## src/rtl/uart_cmd_decode.sv

```systemverilog
// Byte-stream command decoder behind uart_rx: recognises 0x55 0xAA <payload> write
// frames and 0x55 0xA5 read frames, forwarding payload to the SDRAM write FIFO.
module uart_cmd_decode #(
  parameter int unsigned WR_LEN  = 4,
  parameter int unsigned TIMEOUT = 50000
) (
  input  logic       clk,
  input  logic       rst,
  input  logic [7:0] rx_data,
  input  logic       po_flag,
  output logic       wfifo_wr_en,
  output logic [7:0] wfifo_wr_data,
  output logic       wfifo_clr,
  output logic       wr_trig,
  output logic       rd_trig,
  output logic       frame_err,
  output logic       busy
);

  localparam int unsigned    TW      = $clog2(TIMEOUT);
  localparam logic [TW-1:0]  TO_LAST = TW'(TIMEOUT - 1);
  localparam logic [7:0]     LEN     = 8'(WR_LEN);

  typedef enum logic [1:0] {IDLE, CMD, DATA} state_t;

  state_t        state_q, state_d;
  logic [7:0]    byte_cnt_q, byte_cnt_d;
  logic [TW-1:0] to_cnt_q, to_cnt_d, to_inc;
  logic          wr_en_q, wr_en_d;
  logic [7:0]    wr_data_q, wr_data_d;
  logic          clr_q, clr_d;
  logic          wr_trig_q, wr_trig_d;
  logic          rd_trig_q, rd_trig_d;
  logic          err_q, err_d;
  logic          busy_q, busy_d;

  always_comb begin
    state_d    = state_q;
    byte_cnt_d = byte_cnt_q;
    to_cnt_d   = to_cnt_q;
    to_inc     = to_cnt_q + 1'b1;
    wr_en_d    = 1'b0;
    wr_data_d  = wr_data_q;
    clr_d      = 1'b0;
    wr_trig_d  = 1'b0;
    rd_trig_d  = 1'b0;
    err_d      = 1'b0;
    case (state_q)
      IDLE: begin
        to_cnt_d = '0;
        if (po_flag && rx_data == 8'h55) state_d = CMD;
      end
      CMD: begin
        if (po_flag) begin
          to_cnt_d = '0;
          if (rx_data == 8'hAA) begin
            state_d    = DATA;
            byte_cnt_d = 8'd0;
          end else begin
            if (rx_data == 8'hA5) rd_trig_d = 1'b1;
            else                  err_d     = 1'b1;
            state_d = IDLE;
          end
        end else if (to_inc == TO_LAST) begin
          err_d    = 1'b1;
          to_cnt_d = '0;
          state_d  = IDLE;
        end else begin
          to_cnt_d = to_inc;
        end
      end
      DATA: begin
        // Completion is one cycle after the last write so the FIFO count includes it.
        if (byte_cnt_q == LEN) begin
          wr_trig_d = 1'b1;
          to_cnt_d  = '0;
          state_d   = (po_flag && rx_data == 8'h55) ? CMD : IDLE;
        end else if (po_flag) begin
          wr_en_d    = 1'b1;
          wr_data_d  = rx_data;
          byte_cnt_d = byte_cnt_q + 8'd1;
          to_cnt_d   = '0;
        end else if (to_inc == TO_LAST) begin
          err_d    = 1'b1;
          clr_d    = (byte_cnt_q != 8'd0);
          to_cnt_d = '0;
          state_d  = IDLE;
        end else begin
          to_cnt_d = to_inc;
        end
      end
      default: state_d = IDLE;
    endcase
    busy_d = (state_d != IDLE);
  end

  always_ff @(posedge clk or posedge rst) begin
    if (rst) begin
      state_q    <= IDLE;
      byte_cnt_q <= 8'd0;
      to_cnt_q   <= '0;
      wr_en_q    <= 1'b0;
      wr_data_q  <= 8'h00;
      clr_q      <= 1'b0;
      wr_trig_q  <= 1'b0;
      rd_trig_q  <= 1'b0;
      err_q      <= 1'b0;
      busy_q     <= 1'b0;
    end else begin
      state_q    <= state_d;
      byte_cnt_q <= byte_cnt_d;
      to_cnt_q   <= to_cnt_d;
      wr_en_q    <= wr_en_d;
      wr_data_q  <= wr_data_d;
      clr_q      <= clr_d;
      wr_trig_q  <= wr_trig_d;
      rd_trig_q  <= rd_trig_d;
      err_q      <= err_d;
      busy_q     <= busy_d;
    end
  end

  assign wfifo_wr_en   = wr_en_q;
  assign wfifo_wr_data = wr_data_q;
  assign wfifo_clr     = clr_q;
  assign wr_trig       = wr_trig_q;
  assign rd_trig       = rd_trig_q;
  assign frame_err     = err_q;
  assign busy          = busy_q;

endmodule
```

## config.mk

```make
export PLATFORM = asap7
export DESIGN_NAME = uart_cmd_decode
export DESIGN_NICKNAME = d
export VERILOG_FILES = /design/src/rtl/uart_cmd_decode.sv
export SDC_FILE = /design/constraint.sdc
export NUM_CORES = 1
export LEC_CHECK = 0
export BUFFER_PORTS_ARGS = -buffer_cell BUFx4_ASAP7_75t_R
export CAP_MARGIN = 5
export CORE_ASPECT_RATIO = 0.9
export CORE_MARGIN = 0.5
export CORE_UTILIZATION = 45
export CORNER = TC
export CTS_CLUSTER_SIZE = 8
export DETAILED_ROUTE_END_ITERATION = 10
export PLACE_DENSITY = 0.72
export SYNTH_ARGS = -nofsm -noshare
export SYNTH_HDL_FRONTEND = slang
export SYNTH_SLANG_ARGS = --single-unit
```

## constraint.sdc

```tcl
# times in ps, capacitances in fF
create_clock -name clk -period 760 [get_ports clk]
set_input_delay 38 -clock clk [delete_from_list [all_inputs] [get_ports clk]]
set_output_delay 38 -clock clk [all_outputs]
set_load 1 [all_outputs]
```

## asap7_excerpts/config.mk

```make
# From asap7/config.mk (excerpt)
# A value set with ?= is a default, which the design's own settings replace.
export DONT_USE_CELLS          = *x1p*_ASAP7* *xp*_ASAP7*
export DONT_USE_CELLS          += SDF* ICG*
export MIN_ROUTING_LAYER       ?= M2
export MIN_CLK_ROUTING_LAYER   ?= M4
export MAX_ROUTING_LAYER       ?= M7
```

## asap7_excerpts/tech.lef

```lef
# From asap7/lef/asap7_tech_1x_201209.lef (excerpt)
LAYER M1
  TYPE ROUTING ;
  DIRECTION VERTICAL ;
  PITCH 0.036 ;
  WIDTH 0.018 ;
END M1
LAYER M2
  TYPE ROUTING ;
  DIRECTION HORIZONTAL ;
  WIDTH 0.018 ;
  PITCH 0.045 0.036 ;
END M2
LAYER M3
  TYPE ROUTING ;
  DIRECTION VERTICAL ;
  PITCH 0.036 ;
  WIDTH 0.018 ;
END M3
LAYER M4
  TYPE ROUTING ;
  DIRECTION HORIZONTAL ;
  PITCH 0.048 ;
  WIDTH 0.024 ;
END M4
LAYER M5
  TYPE ROUTING ;
  DIRECTION VERTICAL ;
  PITCH 0.048 ;
  WIDTH 0.024 ;
END M5
LAYER M6
  TYPE ROUTING ;
  DIRECTION HORIZONTAL ;
  PITCH 0.064 ;
  WIDTH 0.032 ;
END M6
LAYER M7
  TYPE ROUTING ;
  DIRECTION VERTICAL ;
  PITCH 0.064 ;
  WIDTH 0.032 ;
  TYPE ROUTING ;
  DIRECTION VERTICAL ;
END M7
# From asap7/lef/asap7sc7p5t_28_R_1x_220121a.lef (excerpt)
SITE asap7sc7p5t
  CLASS CORE ;
  SIZE 0.054 BY 0.270 ;
END asap7sc7p5t
```

## asap7_excerpts/setRC.tcl

```tcl
# From asap7/setRC.tcl (excerpt)
# kohm/um and fF/um, for estimates until the routed wires are extracted.
set_layer_rc -layer M2 -resistance 4.62311E-02 -capacitance 1.84542E-01
set_layer_rc -layer M3 -resistance 3.63251E-02 -capacitance 1.53955E-01
set_layer_rc -layer M4 -resistance 2.03083E-02 -capacitance 1.89434E-01
set_layer_rc -layer M5 -resistance 1.93005E-02 -capacitance 1.71593E-01
set_layer_rc -layer M6 -resistance 1.18619E-02 -capacitance 1.76146E-01
set_layer_rc -layer M7 -resistance 1.25311E-02 -capacitance 1.47030E-01
set_wire_rc -signal -resistance 3.23151E-02 -capacitance 1.73323E-01
set_wire_rc -clock -resistance 5.13971E-02 -capacitance 1.44549E-01
```

## asap7_excerpts/cells.lib

```liberty
/* Excerpt of the cell library that the flow read, with its values unchanged. Cells: for some kinds
   of gate, the type with the most instances after synthesis (run 1). It also covers part of the
   worst setup path after layout (run 1). Some of that path's arcs have their delay table, in full.
   The other tables are samples, cut to their first index points. All files have the units and
   conditions of the first. Everything else is left out. */
/* asap7/lib/NLDM/asap7sc7p5t_INVBUF_RVT_TT_nldm_220122.lib.gz */
library (asap7sc7p5t_INVBUF_RVT_TT_nldm_211120) {
  delay_model : table_lookup;
  capacitive_load_unit (1,ff);
  leakage_power_unit : "1pW";
  time_unit : "1ps";
  voltage_unit : "1V";
  nom_temperature : 25;
  nom_voltage : 0.7;
  operating_conditions (PVT_0P7V_25C) {
    process : 1;
    temperature : 25;
    voltage : 0.7;
  }
  lu_table_template (delay_template_7x7_x1) {
    variable_1 : input_net_transition;
    variable_2 : total_output_net_capacitance;
  }
  cell (INVx1_ASAP7_75t_R) {
    area : 0.04374;
    leakage_power () {
      value : 51.1588;
    }
    pin (Y) {
      direction : output;
      function : "!A";
      max_capacitance : 46.08;
      timing () {
        related_pin : "A";
        timing_sense : negative_unate;
        timing_type : combinational;
        cell_rise (delay_template_7x7_x1) {
          index_1 ("5, 10, 20, 40, 80, 160, 320");
          index_2 ("0.72, 1.44, 2.88, 5.76, 11.52, 23.04, 46.08");
          values ( \
            "6.90715, 9.84125, 15.5755, 26.9756, 49.6911, 95.0852, 185.841", \
            "8.69936, 11.6159, 17.3129, 28.738, 51.4415, 96.774, 187.526", \
            "11.5932, 15.2686, 21.1646, 32.4575, 55.0418, 100.506, 191.151", \
            "15.6899, 20.6986, 28.2361, 39.9619, 62.513, 107.798, 198.791", \
            "21.0838, 28.1233, 38.7407, 54.3196, 77.9532, 123.03, 213.516", \
            "28.5652, 38.3047, 53.061, 74.7708, 106.1, 154.007, 243.749", \
            "38.8422, 52.0426, 72.259, 102.852, 146.785, 210.057, 305.864" \
          );
        }
      }
    }
    pin (A) {
      direction : input;
      capacitance : 0.619928;
    }
  }
}
/* asap7/lib/NLDM/asap7sc7p5t_OA_RVT_TT_nldm_211120.lib.gz */
library (asap7sc7p5t_OA_RVT_TT_nldm_211120) {
  cell (OA21x2_ASAP7_75t_R) {
    area : 0.10206;
    leakage_power () {
      value : 177.822;
    }
    pin (Y) {
      direction : output;
      function : "(A1 * B) + (A2 * B)";
      max_capacitance : 92.16;
    }
    pin (A1) {
      direction : input;
      capacitance : 0.554684;
    }
    pin (A2) {
      direction : input;
      capacitance : 0.584891;
    }
    pin (B) {
      direction : input;
      capacitance : 0.572654;
    }
  }
}
/* asap7/lib/NLDM/asap7sc7p5t_SEQ_RVT_TT_nldm_220123.lib */
library (asap7sc7p5t_SEQ_RVT_TT_nldm_220123) {
  lu_table_template (delay_template_7x7) {
    variable_1 : input_net_transition;
    variable_2 : total_output_net_capacitance;
  }
  power_lut_template (passive_power_template_7x1) {
    variable_1 : input_transition_time;
  }
  cell (DFFASRHQNx1_ASAP7_75t_R) {
    area : 0.37908;
    leakage_power () {
      value : 288.555;
    }
    pin (QN) {
      direction : output;
      function : "IQN";
      max_capacitance : 46.08;
      timing () {
        related_pin : "CLK";
        timing_sense : non_unate;
        timing_type : rising_edge;
        cell_fall (delay_template_7x7) {
          index_1 ("5, 10, 20, 40, 80, 160, 320");
          index_2 ("0.72, 1.44, 2.88, 5.76, 11.52, 23.04, 46.08");
          values ( \
            "52.3163, 58.133, 67.2161, 80.6453, 102.26, 141.037, 216.121", \
            "54.0278, 59.8579, 68.9454, 82.3745, 103.994, 142.767, 217.848", \
            "57.3852, 63.2169, 72.3062, 85.7377, 107.359, 146.133, 221.215", \
            "63.0432, 68.8819, 77.9739, 91.4094, 113.046, 151.79, 226.828", \
            "71.2421, 77.1001, 86.1947, 99.6339, 121.274, 160.028, 235.072", \
            "82.509, 88.3227, 97.4044, 110.844, 132.466, 171.227, 246.26", \
            "97.6352, 103.419, 112.47, 125.896, 147.549, 186.348, 261.403" \
          );
        }
      }
    }
    pin (CLK) {
      direction : input;
      capacitance : 0.462899;
      internal_power () {
        when : "(!D * !RESETN * !SETN * !QN)";
        rise_power (passive_power_template_7x1) {
          index_1 ("5, 10");
          values ( \
            "0.267014, 0.264108" \
          );
        }
      }
    }
    pin (D) {
      direction : input;
      capacitance : 0.561679;
    }
    pin (RESETN) {
      direction : input;
      capacitance : 0.73979;
    }
    pin (SETN) {
      direction : input;
      capacitance : 1.07945;
    }
    ff (IQN,IQNN) {
      clear : "!SETN";
      clocked_on : "CLK";
      next_state : "!D";
      preset : "!RESETN";
    }
  }
}
/* asap7/lib/NLDM/asap7sc7p5t_SIMPLE_RVT_TT_nldm_211120.lib.gz */
library (asap7sc7p5t_SIMPLE_RVT_TT_nldm_211120) {
  lu_table_template (delay_template_7x7_x1) {
    variable_1 : input_net_transition;
    variable_2 : total_output_net_capacitance;
  }
  cell (AND2x2_ASAP7_75t_R) {
    area : 0.08748;
    pin (Y) {
      direction : output;
      function : "(A * B)";
      max_capacitance : 92.16;
      timing () {
        related_pin : "B";
        timing_sense : positive_unate;
        timing_type : combinational;
        cell_rise (delay_template_7x7_x1) {
          index_1 ("5, 10, 20, 40, 80, 160, 320");
          index_2 ("1.44, 2.88, 5.76, 11.52, 23.04, 46.08, 92.16");
          values ( \
            "19.3874, 22.9997, 29.2926, 41.028, 63.9819, 109.645, 200.823", \
            "21.042, 24.6474, 30.9179, 42.684, 65.5665, 111.298, 202.421", \
            "24.0901, 27.6689, 33.958, 45.7099, 68.6626, 114.338, 205.529", \
            "29.1856, 32.8519, 39.2134, 50.9233, 73.883, 119.549, 210.757", \
            "35.9253, 39.6315, 46.0417, 57.8838, 80.9535, 126.654, 217.862", \
            "44.7857, 48.6958, 55.1477, 66.9493, 90.0904, 136.087, 227.247", \
            "55.5272, 59.9823, 66.7524, 78.5316, 101.355, 147.208, 238.648" \
          );
        }
      }
    }
    pin (A) {
      direction : input;
      capacitance : 0.483326;
    }
    pin (B) {
      direction : input;
      capacitance : 0.526322;
    }
  }
  cell (NAND2x1_ASAP7_75t_R) {
    area : 0.08748;
    leakage_power () {
      value : 91.2355;
    }
    pin (Y) {
      direction : output;
      function : "(!A) + (!B)";
      max_capacitance : 46.08;
    }
    pin (A) {
      direction : input;
      capacitance : 0.990183;
    }
    pin (B) {
      direction : input;
      capacitance : 0.990331;
    }
  }
}
```

; Cells and area after synthesis (run 1), for the excerpt's cell types
[synth_cells_by_type]
columns = lib_cell, count, total_area_um2
row1 = INVx1, 43, 1.881
row2 = DFFASRHQNx1, 40, 15.163
row3 = NAND2x1, 18, 1.575
row4 = OA21x2, 17, 1.735
row5 = AND2x2, 5, 0.437
row6 = types not in the excerpt (29), 120, 12.991
row7 = all cells, 243, 33.782

; Slew, load and delay along the final worst setup path (run 1)
; With extracted wires. A load is pins plus wire; the timer also models wire resistance, so a delay can differ from the table's value at that load.
[layout_launch]
path_type = register -> register
launch_clock_arrival_ps = 54.3
[layout_arcs]
columns = lib_cell, arc, edge_in_out, input_wire_delay_ps, in_slew_ps, load_cap_fF, arc_delay_ps
row1 = DFFASRHQNx1, CLK->QN, rise->fall, 0.0, 38.3, 7.64, 97.8
row2 = INVx1, A->Y, fall->rise, 0.2, 70.9, 6.92, 55.3
row3 = NAND2x1, A->Y, rise->fall, 0.6, 74.8, 2.99, 26.8
row4 = OR3x1, C->Y, fall->fall, 0.2, 36.3, 20.43, 100.0
row5 = AO21x1, A1->Y, fall->fall, 4.1, 153.5, 3.35, 57.7
row6 = XOR2x2, B->Y, fall->rise, 0.2, 30.0, 0.55, 38.3
row7 = AND2x2, B->Y, rise->rise, 0.0, 9.6, 0.67, 19.0
[layout_capture]
arrival_time_ps = 454.4
required_ps = 799.0
setup_slack_ps = 344.7

==> qor.json, run 1 <==
{
  "run_status": "finished, final reports clean",
  "final.setup.tns_ps": 0,
  "fin_worst_setup_slack_ps": 345,
  "detailed_place.area_um2": 38.9,
  "placeableCoreArea_um2": 73.5,
  "postSynthRegisterBits": 40,
  "maximum_number_of_pins_on_one_net_before_global_route_repair": 41,
  "worst_path_cell_chain": "INVx1 -> NAND2x1 -> OR3x1 -> AO21x1 -> XOR2x2 -> AND2x2",
  "fillers": 382,
  "setup-violations-final": 0,
  "crit_path_start_kind": "flop",
  "worst_path_max_delay_cell": "OR3x1_ASAP7_75t_R",
  "worst_ep_required_time_ps": 799,
  "route.detailed.drc": 0,
  "period_minus_slack_ps": 415,
  "int_pwr_mw": 0.0587,
  "die_h_um": 9.22,
  "design.portCount": 25,
  "hold_slack_ps": 6.87,
  "worst_setup_hold_path_clk_slew_ps": 38,
  "final_antenna_net_count": 0,
  "critical_path_class": "flop to flop",
  "clock_skew_after_layout_ps": 6.16,
  "number_of_instances_in_the_synthesized_netlist": 243,
  "grt_setup_unrepaired": "false",
  "routed_wirelength_um": 546,
  "initialDrtViolationCount": 80,
  "timing.critical_path.slowest_cell_delay_ps": 100,
  "critPathMaxFanout": 24,
  "flow.area_growth_from_synthesis_pct": 17.2,
  "postCtsSetupBuffers": 0,
  "sequential_share_of_the_synthesized_area": 0.449,
  "via_per_inst": 6.60,
  "ff2ff_setup_slack_ps": 345,
  "hold_path_cells": 2,
  "multi_input_area_um2": 15.9,
  "tritoncts": "built",
  "power.combinational.fraction": 0.113,
  "tritoncts_num_sinks": 40,
  "p_seq_frac": 0.501,
  "holdCritStartpoint": "rx_data[6]",
  "regArea_um2": 15.2,
  "initial_core_util": 0.460,
  "finish.instance_area_um2": 39.6,
  "switching_share": 0.312,
  "worst_setup_path_end_kind": "flop",
  "slew_headroom": 0.398,
  "yosys_most_used_dff": "DFFASRHQNx1_ASAP7_75t_R",
  "crit_arrival_ps": 454,
  "timing.hold.worst.class": "input port to flop",
  "switching_power_mw": 0.0267,
  "floorplan.die_area_um2": 93.4,
  "grt_overflow": 0,
  "leakagePower_nw": 28.4,
  "post-dp-hpwl_um": 396,
  "post_drt_wl_per_cell_um": 1.50,
  "power.density_nw_per_um2": 2160,
  "globalRouteTotalUtil": 0.0774,
  "fraction_of_final_layout_cells_with_drive_strength_greater_than_1": 0.266,
  "final_hold_viol_count": 0,
  "ctsHoldBuffers": 0,
  "drv_slew": 0,
  "cts_made_buffers": 5,
  "layout_utilization": 0.539,
  "min_period_over_period": 0.547,
  "r2r_end": "byte_cnt_q[5]$_DFFE_PP0P_",
  "ctsHtreeMaxLevel": 2,
  "cts_repair_resize_count": 0,
  "drv_cap": 0,
  "synth_async_sr_flop_share": 1.00,
  "diodes": 0,
  "rr_startpoint": "state_q[1]$_DFF_PP0_",
  "routed_via_count": 2410,
  "fmaxAchievable_mhz": 2410,
  "gp_routability_congestion": 0.522,
  "yosys_warnings": 1,
  "yosys.cell_types.count": 34,
  "finalNonFillerCells": 365,
  "post_placement_cell_count": 358,
  "clk-insertion-delay-late_ps": 55,
  "wire_length_of_the_first_global_routing_pass_um": 941,
  "place_ws_ps": 358,
  "firstDrtPassIters": 4,
  "clock_share_of_power": 0.385,
  "design.final.nets": 316,
  "ctsRootBufferMaster": "BUFx2_ASAP7_75t_R",
  "ir_drop_uv": 780,
  "layout_commonest_cell": "INVx1_ASAP7_75t_R",
  "port_buffer_count": 24,
  "worst_pin_slew_ps": 193,
  "first_global_vias": 2160,
  "clk_path_buf_depth": 2,
  "synth_area_per_cell_um2": 0.139,
  "dieWidth_um": 10.1,
  "layout_common_cells": "INVx1_ASAP7_75t_R, DFFASRHQNx1_ASAP7_75t_R, TIEHIx1_ASAP7_75t_R",
  "synthesized_cell_area_um2": 33.8,
  "whs_endpoint": "wfifo_wr_data[6]$_DFFE_PP0P_",
  "rr_worst_depth": 6,
  "design_power_total_mw": 0.0854,
  "num_rows": 30
}
-- power groups by stage --
| stage | sequential [mW] | combinational, mW | clock (mW) |
|---|---|---|---|
| 6_report | 0.0428 | 0.00969 | 0.0329 |
| 5_1_grt | 0.0429 | 0.0104 | 0.0353 |
| 4_1_cts | 0.0428 | 0.00969 | 0.0334 |
| 3_5_place_dp | 0.0443 | 0.00968 | 0 |
| 3_3_place_gp | 0.0442 | 0.00961 | 0 |
| 2_1_floorplan | 0.0441 | 0.00638 | 0 |
-- worst max path at each step --
stage | startpoint | to | slack [ps] | cells after the start
after floorplan | to_cnt_q[2]$_DFFE_PP0P_ | to_cnt_q[14]$_DFFE_PP0P_ | 443 | 7
after global placement | state_q[1]$_DFF_PP0_ | byte_cnt_q[5]$_DFFE_PP0P_ | 363 | 6
after detailed placement | state_q[1]$_DFF_PP0_ | byte_cnt_q[5]$_DFFE_PP0P_ | 358 | 6
after CTS | state_q[1]$_DFF_PP0_ | byte_cnt_q[5]$_DFFE_PP0P_ | 348 | 6
after global routing | state_q[1]$_DFF_PP0_ | byte_cnt_q[5]$_DFFE_PP0P_ | 330 | 6
final | state_q[1]$_DFF_PP0_ | byte_cnt_q[5]$_DFFE_PP0P_ | 345 | 6
-- state kept, by name, summed over array words and instances, names as in the netlist --
signal / cells
wfifo_wr_data: 8
busy: 1
wfifo_clr: 1
wr_trig: 1
wfifo_wr_en: 1
rd_trig: 1
state_q: 2
byte_cnt_q: 8
to_cnt_q: 16
frame_err: 1
-- Yosys cell counts, types with 3 or more instances --
cell                     number  area (um^2)
OA21x2_ASAP7_75t_R           17         1.74
AND4x1_ASAP7_75t_R            8        0.816
OR3x1_ASAP7_75t_R            13         1.14
OR2x2_ASAP7_75t_R             5        0.437
XOR2x2_ASAP7_75t_R            4        0.642
OA211x2_ASAP7_75t_R           4        0.467
AO21x1_ASAP7_75t_R            8        0.700
AND2x2_ASAP7_75t_R            5        0.437
OAI21x1_ASAP7_75t_R          10         1.17
AO32x1_ASAP7_75t_R            9         1.05
NAND2x1_ASAP7_75t_R          18         1.57
AO22x2_ASAP7_75t_R            6        0.875
DFFASRHQNx1_ASAP7_75t_R      40         15.2
NOR2x1_ASAP7_75t_R            8        0.700
INVx1_ASAP7_75t_R            43         1.88
OR5x1_ASAP7_75t_R             3        0.350
OR4x1_ASAP7_75t_R             8        0.816
BUFx2_ASAP7_75t_R             5        0.365
AND3x1_ASAP7_75t_R            9        0.787
-- per-layer routing --
metal / wire [um] / share of wire / global-route usage / up-vias
M1: - / - / - / 925
M6: 0 / 0 / 0 / 0
M5: 19 / 0.035 / 0.0256 / 0
M7: 0 / 0 / 0 / -
M2: 226 / 0.41 / 0.208 / 1317
M4: 46 / 0.084 / 0.0156 / 25
M3: 253 / 0.46 / 0.135 / 143
-- area by class of cell --
type                            count  share of cell area
Sequential cell                    40               0.383
Clock inverter                      1             0.00221
Inverter                           43              0.0475
Tap cell                           60              0.0442
Multi-Input combinational cell    150               0.401
Tie cell                           40              0.0442
Clock buffer                        6              0.0144
Timing Repair Buffer               25              0.0641
-- worst max-delay path, delay by kind of cell (launching register included) --
kind | cells | cell delay, ps
buffers and inverters | 1 | 55
flip-flops | 1 | 98
AO/OA/AOI/OAI | 1 | 58
XOR/XNOR | 1 | 38
AND/OR/NAND/NOR | 3 | 146
-- cell families (layout without fill, tap and decap cells) --
family          count (synthesis)  count (layout)  share of synthesized area
xor+xnor                        5               5                     0.0237
flops                          40              40                      0.449
compound gates                 59              59                      0.202
buf+inv                        52              75                     0.0803
other cells                     1              40                    0.00129
simple gates                   86              86                      0.244
No activity file was read; power rests on OpenSTA's default activity.
==> inputs of run 2 (changes only) <==
PLACE_DENSITY = 0.75   (was 0.72)
clock period = 350 ps   (was 760 ps; I/O delays follow)
==> qor.json, run 2 (synthesis results as in run 1) <==
{
  "leakagePower": {"value": 31.5, "unit": "nW", "change": "+11%"},
  "gp_routability_congestion": {"value": 0.549, "change": "+5.3%"},
  "ctsRootBufferMaster": "BUFx2_ASAP7_75t_R",
  "layout_common_cells": "INVx1_ASAP7_75t_R, DFFASRHQNx1_ASAP7_75t_R, TIEHIx1_ASAP7_75t_R",
  "fraction_of_final_layout_cells_with_drive_strength_greater_than_1": {"value": 0.321, "change": "+0.0556"},
  "cts_made_buffers": {"value": 5, "change": "unchanged"},
  "crit_arrival": {"value": 381, "unit": "ps", "change": "-73 ps"},
  "first_global_vias": {"value": 2246, "change": "+4.0%"},
  "worst_pin_slew": {"value": 117, "unit": "ps", "change": "-75.4 ps"},
  "crit_path_start_kind": "flop",
  "num_rows": {"value": 30, "change": "unchanged"},
  "power.combinational.fraction": {"value": 0.129, "change": "+0.016"},
  "ff2ff_setup_slack": {"value": 19, "unit": "ps", "change": "-326 ps"},
  "worst_ep_required_time": {"value": 400, "unit": "ps", "change": "-399 ps"},
  "drv_cap": {"value": 0, "change": "unchanged"},
  "place_ws": {"value": 27.5, "unit": "ps", "change": "-330 ps"},
  "design.final.nets": {"value": 340, "change": "+7.6%"},
  "port_buffer_count": {"value": 24, "change": "unchanged"},
  "final.setup.tns": {"value": 0, "unit": "ps", "change": "unchanged"},
  "flow.area_growth_from_synthesis_pct": 23.1,
  "critPathMaxFanout": {"value": 14, "change": "-42%"},
  "final_hold_viol_count": {"value": 0, "change": "unchanged"},
  "p_seq_frac": {"value": 0.484, "change": "-0.017"},
  "routed_wirelength": {"value": 603, "unit": "um", "change": "+10%"},
  "setup-violations-final": {"value": 0, "change": "unchanged"},
  "final_antenna_net_count": {"value": 0, "change": "unchanged"},
  "top_register_by_number_of_flip_flops": "to_cnt_q",
  "initialDrtViolationCount": {"value": 81, "change": "+1.3%"},
  "design.portCount": {"value": 25, "change": "unchanged"},
  "globalRouteTotalUtil": {"value": 0.0826, "change": "+0.00527"},
  "layout_commonest_cell": "INVx1_ASAP7_75t_R",
  "worst_setup_hold_path_clk_slew": {"value": 39, "unit": "ps", "change": "about the same"},
  "route.detailed.drc": {"value": 0, "change": "unchanged"},
  "ir_drop": {"value": 1480, "unit": "uV", "change": "+90%"},
  "post_placement_cell_count": {"value": 370, "change": "+3.4%"},
  "clk-insertion-delay-late": {"value": 56, "unit": "ps", "change": "about the same"},
  "fin_worst_setup_slack": {"value": 18.8, "unit": "ps", "change": "-326 ps"},
  "run_status": "finished, final reports clean",
  "design_power_total": {"value": 0.191, "unit": "mW", "change": "+120%"},
  "largest_register_ffs": {"value": 16, "change": "unchanged"},
  "post_drt_wl_per_cell": {"value": 1.55, "unit": "um", "change": "+3.4%"},
  "maximum_number_of_pins_on_one_net_before_global_route_repair": {"value": 41, "change": "unchanged"},
  "int_pwr": {"value": 0.129, "unit": "mW", "change": "+120%"},
  "finalNonFillerCells": {"value": 390, "change": "+6.8%"},
  "post-dp-hpwl": {"value": 440, "unit": "um", "change": "+11%"},
  "timing.hold.worst.class": "input port to async pin",
  "switching_power": {"value": 0.0618, "unit": "mW", "change": "+130%"},
  "worst_setup_path_end_kind": "flop",
  "diodes": {"value": 0, "change": "unchanged"},
  "via_per_inst": {"value": 6.53, "change": "-1.1%"},
  "ctsHtreeMaxLevel": {"value": 2, "change": "unchanged"},
  "layout_utilization": {"value": 0.566, "change": "+0.0270"},
  "slew_headroom": {"value": 0.634, "change": "+0.236"},
  "wire_length_of_the_first_global_routing_pass": {"value": 1010, "unit": "um", "change": "+7.2%"},
  "tritoncts_num_sinks": {"value": 40, "change": "unchanged"},
  "grt_setup_unrepaired": "false",
  "period_minus_slack": {"value": 331, "unit": "ps", "change": "-84.2 ps"},
  "clk_path_buf_depth": {"value": 2, "change": "unchanged"},
  "floorplan.die_area": {"value": 93.4, "unit": "um^2", "change": "unchanged"},
  "drv_slew": {"value": 0, "change": "unchanged"},
  "grt_overflow": {"value": 0, "change": "unchanged"},
  "fillers": {"value": 399, "change": "+4.5%"},
  "min_period_over_period": {"value": 0.946, "change": "+0.400"},
  "fmaxAchievable": {"value": 3020, "unit": "MHz", "change": "+25%"},
  "clock_share_of_power": {"value": 0.387, "change": "+0.002"},
  "routed_via_count": {"value": 2546, "change": "+5.6%"},
  "switching_share": {"value": 0.324, "change": "+0.0115"},
  "dieWidth": {"value": 10.1, "unit": "um", "change": "unchanged"},
  "initial_core_util": {"value": 0.460, "change": "unchanged"},
  "firstDrtPassIters": {"value": 4, "change": "unchanged"},
  "power.density": {"value": 4590, "unit": "nW/um^2", "change": "+110%"},
  "placeableCoreArea": {"value": 73.5, "unit": "um^2", "change": "unchanged"},
  "tritoncts": "built",
  "clock_skew_after_layout": {"value": 6.91, "unit": "ps", "change": "+0.757 ps"},
  "critical_path_class": "flop to flop",
  "die_h": {"value": 9.22, "unit": "um", "change": "unchanged"}
}
run 2: final timing paths:
kind,startpoint,end,cells after the start
setup reg to reg,to_cnt_q[8]$_DFFE_PP0P_,to_cnt_q[5]$_DFFE_PP0P_,6
max in group asynchronous,rst,wfifo_wr_data[2]$_DFFE_PP0P_,3
setup / recovery,to_cnt_q[8]$_DFFE_PP0P_,to_cnt_q[5]$_DFFE_PP0P_,6
min in group clk,rx_data[7],wfifo_wr_data[7]$_DFFE_PP0P_,3
hold reg to reg,wfifo_wr_data[0]$_DFFE_PP0P_,wfifo_wr_data[0]$_DFFE_PP0P_,2
hold / removal,rst,to_cnt_q[7]$_DFFE_PP0P_,3
run 2: routing by layer:
layer / GRT usage / up-vias / wire (um)
M1: - / 974 / -
M2: 0.204 / 1401 / 233
M3: 0.160 / 145 / 303
M4: 0.0174 / 26 / 51
M5: 0.0229 / 0 / 15
M6: 0 / 0 / 0
M7: 0 / - / 0
run 2: final cells by class:
class                   count  area [um^2]  share of cell area
multi-input cells         150         15.9               0.381
flip-flops and latches     40         15.2               0.365
repair buffers             49         4.46               0.107
inverters                  43         1.88              0.0452
well taps                  60         1.75              0.0421
tie cells                  40         1.75              0.0421
clock buffers               6        0.539              0.0130
clock inverters             2        0.175             0.00421
run 2: per-stage QoR:
| step | hold slack, ps | cell area, um^2 |
|---|---|---|
| floorplan | 28.2 | 35.5 |
| global placement | 53.8 | 40.0 |
| detailed placement | 54.2 | 40.0 |
| CTS | 1.56 | 41.4 |
| global route | 0.0261 | 41.6 |
| finish | 3.62 | 41.6 |
run 2: power groups by stage:
| stage | Clock (mW) | Sequential [mW] | Combinational (mW) |
|---|---|---|---|
| 3_5_place_dp | 0 | 0.0956 | 0.0222 |
| 2_1_floorplan | 0 | 0.0957 | 0.0138 |
| 4_1_cts | 0.0751 | 0.0923 | 0.0239 |
| 3_3_place_gp | 0 | 0.0955 | 0.0220 |
| 6_report | 0.0737 | 0.0924 | 0.0246 |
| 5_1_grt | 0.0786 | 0.0925 | 0.0260 |
run 2: critical path, stage by stage, from the launching register on:
cell	delay [ps]
DFFASRHQNx1_ASAP7_75t_R	84
OR4x1_ASAP7_75t_R	54
OR3x1_ASAP7_75t_R	40
OR4x1_ASAP7_75t_R	41
AO211x2_ASAP7_75t_R	36
AND2x4_ASAP7_75t_R	31
OA211x2_ASAP7_75t_R	36
run 2: what timing repair did:
action                    CTS  global route
resized for setup           0             0
hold buffers                9             3
hold endpoints to repair   12             3
setup buffers               0             0
==> inputs of run 3 (changes only) <==
PLACE_DENSITY = unset   (was 0.75)
PLACE_DENSITY_LB_ADDON = 0.1   (was unset)
==> qor.json, run 3 (synthesis results as in run 1) <==
{
  "drv_slew": {"value": 0, "change": "unchanged"},
  "gp_routability_congestion": {"value": 0.535, "change": "-2.6%"},
  "finish.instance_area": {"value": 41.5, "unit": "um^2", "change": "-0.28%"},
  "detailed_place.area": {"value": 40.2, "unit": "um^2", "change": "+0.44%"},
  "ctsHtreeMaxLevel": {"value": 2, "change": "unchanged"},
  "die_h": {"value": 9.22, "unit": "um", "change": "unchanged"},
  "leakagePower": {"value": 31.5, "unit": "nW", "change": "+0.12%"},
  "post_drt_wl_per_cell": {"value": 1.55, "unit": "um", "change": "+0.18%"},
  "maximum_number_of_pins_on_one_net_before_global_route_repair": {"value": 41, "change": "unchanged"},
  "crit_path_start_kind": "flop",
  "design.final.nets": {"value": 339, "change": "-0.29%"},
  "switching_power": {"value": 0.0577, "unit": "mW", "change": "-6.5%"},
  "postCtsSetupBuffers": {"value": 0, "change": "unchanged"},
  "first_global_vias": {"value": 2219, "change": "-1.2%"},
  "worst_ep_required_time": {"value": 399, "unit": "ps", "change": "about the same"},
  "globalRouteTotalUtil": {"value": 0.0833, "change": "+0.000665"},
  "port_buffer_count": {"value": 24, "change": "unchanged"},
  "power.combinational.fraction": {"value": 0.129, "change": "about the same"},
  "p_seq_frac": {"value": 0.489, "change": "+0.005"},
  "timing.hold.worst.class": "input port to async pin",
  "num_rows": {"value": 30, "change": "unchanged"},
  "initialDrtViolationCount": {"value": 82, "change": "+1.2%"},
  "worst_pin_slew": {"value": 122, "unit": "ps", "change": "+4.87 ps"},
  "critPathMaxFanout": {"value": 14, "change": "unchanged"},
  "wire_length_of_the_first_global_routing_pass": {"value": 996, "unit": "um", "change": "-1.3%"},
  "largest_register_ffs": {"value": 16, "change": "unchanged"},
  "via_per_inst": {"value": 6.41, "change": "-1.7%"},
  "critical_path_class": "flop to flop",
  "design.portCount": {"value": 25, "change": "unchanged"},
  "fillers": {"value": 422, "change": "+5.8%"},
  "worst_setup_hold_path_clk_slew": {"value": 37, "unit": "ps", "change": "-2 ps"},
  "setup-violations-final": {"value": 0, "change": "unchanged"},
  "clock_skew_after_layout": {"value": 5.91, "unit": "ps", "change": "-1.01 ps"},
  "final.setup.tns": {"value": 0, "unit": "ps", "change": "unchanged"},
  "layout_commonest_cell": "INVx1_ASAP7_75t_R",
  "period_minus_slack": {"value": 328, "unit": "ps", "change": "-2.69 ps"},
  "grt_overflow": {"value": 0, "change": "unchanged"},
  "final_hold_viol_count": {"value": 0, "change": "unchanged"},
  "ff2ff_setup_slack": {"value": 22, "unit": "ps", "change": "+3 ps"},
  "post-dp-hpwl": {"value": 430, "unit": "um", "change": "-2.2%"},
  "firstDrtPassIters": {"value": 2, "change": "-2"},
  "worst_setup_path_end_kind": "flop",
  "cts_repair_resize_count": {"value": 0, "change": "unchanged"},
  "final_antenna_net_count": {"value": 0, "change": "unchanged"},
  "ir_drop": {"value": 1300, "unit": "uV", "change": "-12%"},
  "dieWidth": {"value": 10.1, "unit": "um", "change": "unchanged"},
  "ctsRootBufferMaster": "BUFx2_ASAP7_75t_R",
  "flow.area_growth_from_synthesis_pct": 22.7,
  "crit_arrival": {"value": 378, "unit": "ps", "change": "-4 ps"},
  "top_register_by_number_of_flip_flops": "to_cnt_q",
  "diodes": {"value": 0, "change": "unchanged"},
  "routed_wirelength": {"value": 601, "unit": "um", "change": "-0.33%"},
  "slew_headroom": {"value": 0.619, "change": "-0.0152"},
  "fraction_of_final_layout_cells_with_drive_strength_greater_than_1": {"value": 0.317, "change": "-0.00414"},
  "initial_core_util": {"value": 0.460, "change": "unchanged"},
  "grt_setup_unrepaired": "false",
  "clk-insertion-delay-late": {"value": 54, "unit": "ps", "change": "-2 ps"},
  "fmaxAchievable": {"value": 3040, "unit": "MHz", "change": "+0.82%"},
  "drv_cap": {"value": 0, "change": "unchanged"},
  "clk_path_buf_depth": {"value": 2, "change": "unchanged"},
  "tritoncts_num_sinks": {"value": 40, "change": "unchanged"},
  "min_period_over_period": {"value": 0.938, "change": "-0.00768"},
  "route.detailed.drc": {"value": 0, "change": "unchanged"},
  "power.density": {"value": 4550, "unit": "nW/um^2", "change": "-0.77%"},
  "layout_common_cells": "INVx1_ASAP7_75t_R, DFFASRHQNx1_ASAP7_75t_R, TIEHIx1_ASAP7_75t_R",
  "run_status": "finished, final reports clean",
  "cts_made_buffers": {"value": 5, "change": "unchanged"},
  "placeableCoreArea": {"value": 73.5, "unit": "um^2", "change": "unchanged"},
  "routed_via_count": {"value": 2489, "change": "-2.2%"},
  "int_pwr": {"value": 0.131, "unit": "mW", "change": "+1.6%"},
  "floorplan.die_area": {"value": 93.4, "unit": "um^2", "change": "unchanged"},
  "clock_share_of_power": {"value": 0.383, "change": "-0.004"},
  "tritoncts": "built",
  "switching_share": {"value": 0.306, "change": "-0.0179"}
}
[run 3: cell types whose count changed in the layout (fill, tap and decap cells not counted)]
cell / change
BUFx10_ASAP7_75t_R: +1
BUFx3_ASAP7_75t_R: +2
INVx3_ASAP7_75t_R: -1
BUFx8_ASAP7_75t_R: -1
INVx5_ASAP7_75t_R: -1
BUFx2_ASAP7_75t_R: -2
[run 3: area by class of cell]
type / count / area [um^2] / area share
Multi-Input combinational cell: 150 / 15.9 / 0.383
Sequential cell: 40 / 15.2 / 0.366
Timing Repair Buffer: 48 / 4.42 / 0.107
Inverter: 43 / 1.88 / 0.0454
Tap cell: 60 / 1.75 / 0.0422
Tie cell: 40 / 1.75 / 0.0422
Clock buffer: 7 / 0.642 / 0.0155
[run 3: per-layer routing]
metal	wire [um]	share of wire	global-route usage	vias to the layer above
M4	34	0.057	0.0214	22
M7	0	0	0	-
M6	0	0	0	0
M1	-	-	-	971
M5	15	0.025	0.0256	0
M3	289	0.48	0.150	90
M2	262	0.44	0.214	1406
[run 3: final timing paths]
check | depth (start not counted) | end | start
max | 6 | to_cnt_q[5]$_DFFE_PP0P_ | to_cnt_q[3]$_DFFE_PP0P_
min | 3 | wr_trig$_DFF_PP0_ | rst
max reg2reg | 6 | to_cnt_q[5]$_DFFE_PP0P_ | to_cnt_q[3]$_DFFE_PP0P_
min reg2reg | 2 | wfifo_wr_data[7]$_DFFE_PP0P_ | wfifo_wr_data[7]$_DFFE_PP0P_
max in group asynchronous | 3 | to_cnt_q[4]$_DFFE_PP0P_ | rst
min in group clk | 3 | wfifo_wr_data[1]$_DFFE_PP0P_ | rx_data[1]
[run 3: power groups by stage]
stage	combinational [mW]	clock [mW]	sequential, mW
3_3_place_gp	0.0225	0	0.0954
4_1_cts	0.0244	0.0730	0.0922
5_1_grt	0.0258	0.0765	0.0923
6_report	0.0243	0.0722	0.0922
3_5_place_dp	0.0226	0	0.0954
2_1_floorplan	0.0138	0	0.0957
[run 3: timing repair]
item | 4_1_cts | 5_1_grt
hold endpoints to repair | 11 | 0
endpoints found under the setup margin | 0 | 0
hold buffers | 9 | 0
[run 3: worst max-delay path: stages, from the launching register on]
cell and delay, ps:
DFFASRHQNx1_ASAP7_75t_R 78, OR4x2_ASAP7_75t_R 61, OR3x1_ASAP7_75t_R 38, OR4x1_ASAP7_75t_R 41, AO211x2_ASAP7_75t_R 36, AND2x4_ASAP7_75t_R 32, OA211x2_ASAP7_75t_R 35
[run 3: through the flow]
| step | setup WS (ps) | cells | utilization | hold WS, ps | total power [mW] |
|---|---|---|---|---|---|
| after floorplan | 32.7 | 282 | - | 28.2 | 0.110 |
| after global placement | 30.0 | 372 | 0.547 | 53.9 | 0.118 |
| after detailed placement | 28.3 | 372 | 0.547 | 54.0 | 0.118 |
| after CTS | 24.7 | 388 | 0.564 | 3.66 | 0.190 |
| after global routing | 10.7 | 388 | 0.564 | 0.455 | 0.195 |
| final | 21.5 | 388 | 0.564 | 4.81 | 0.189 |
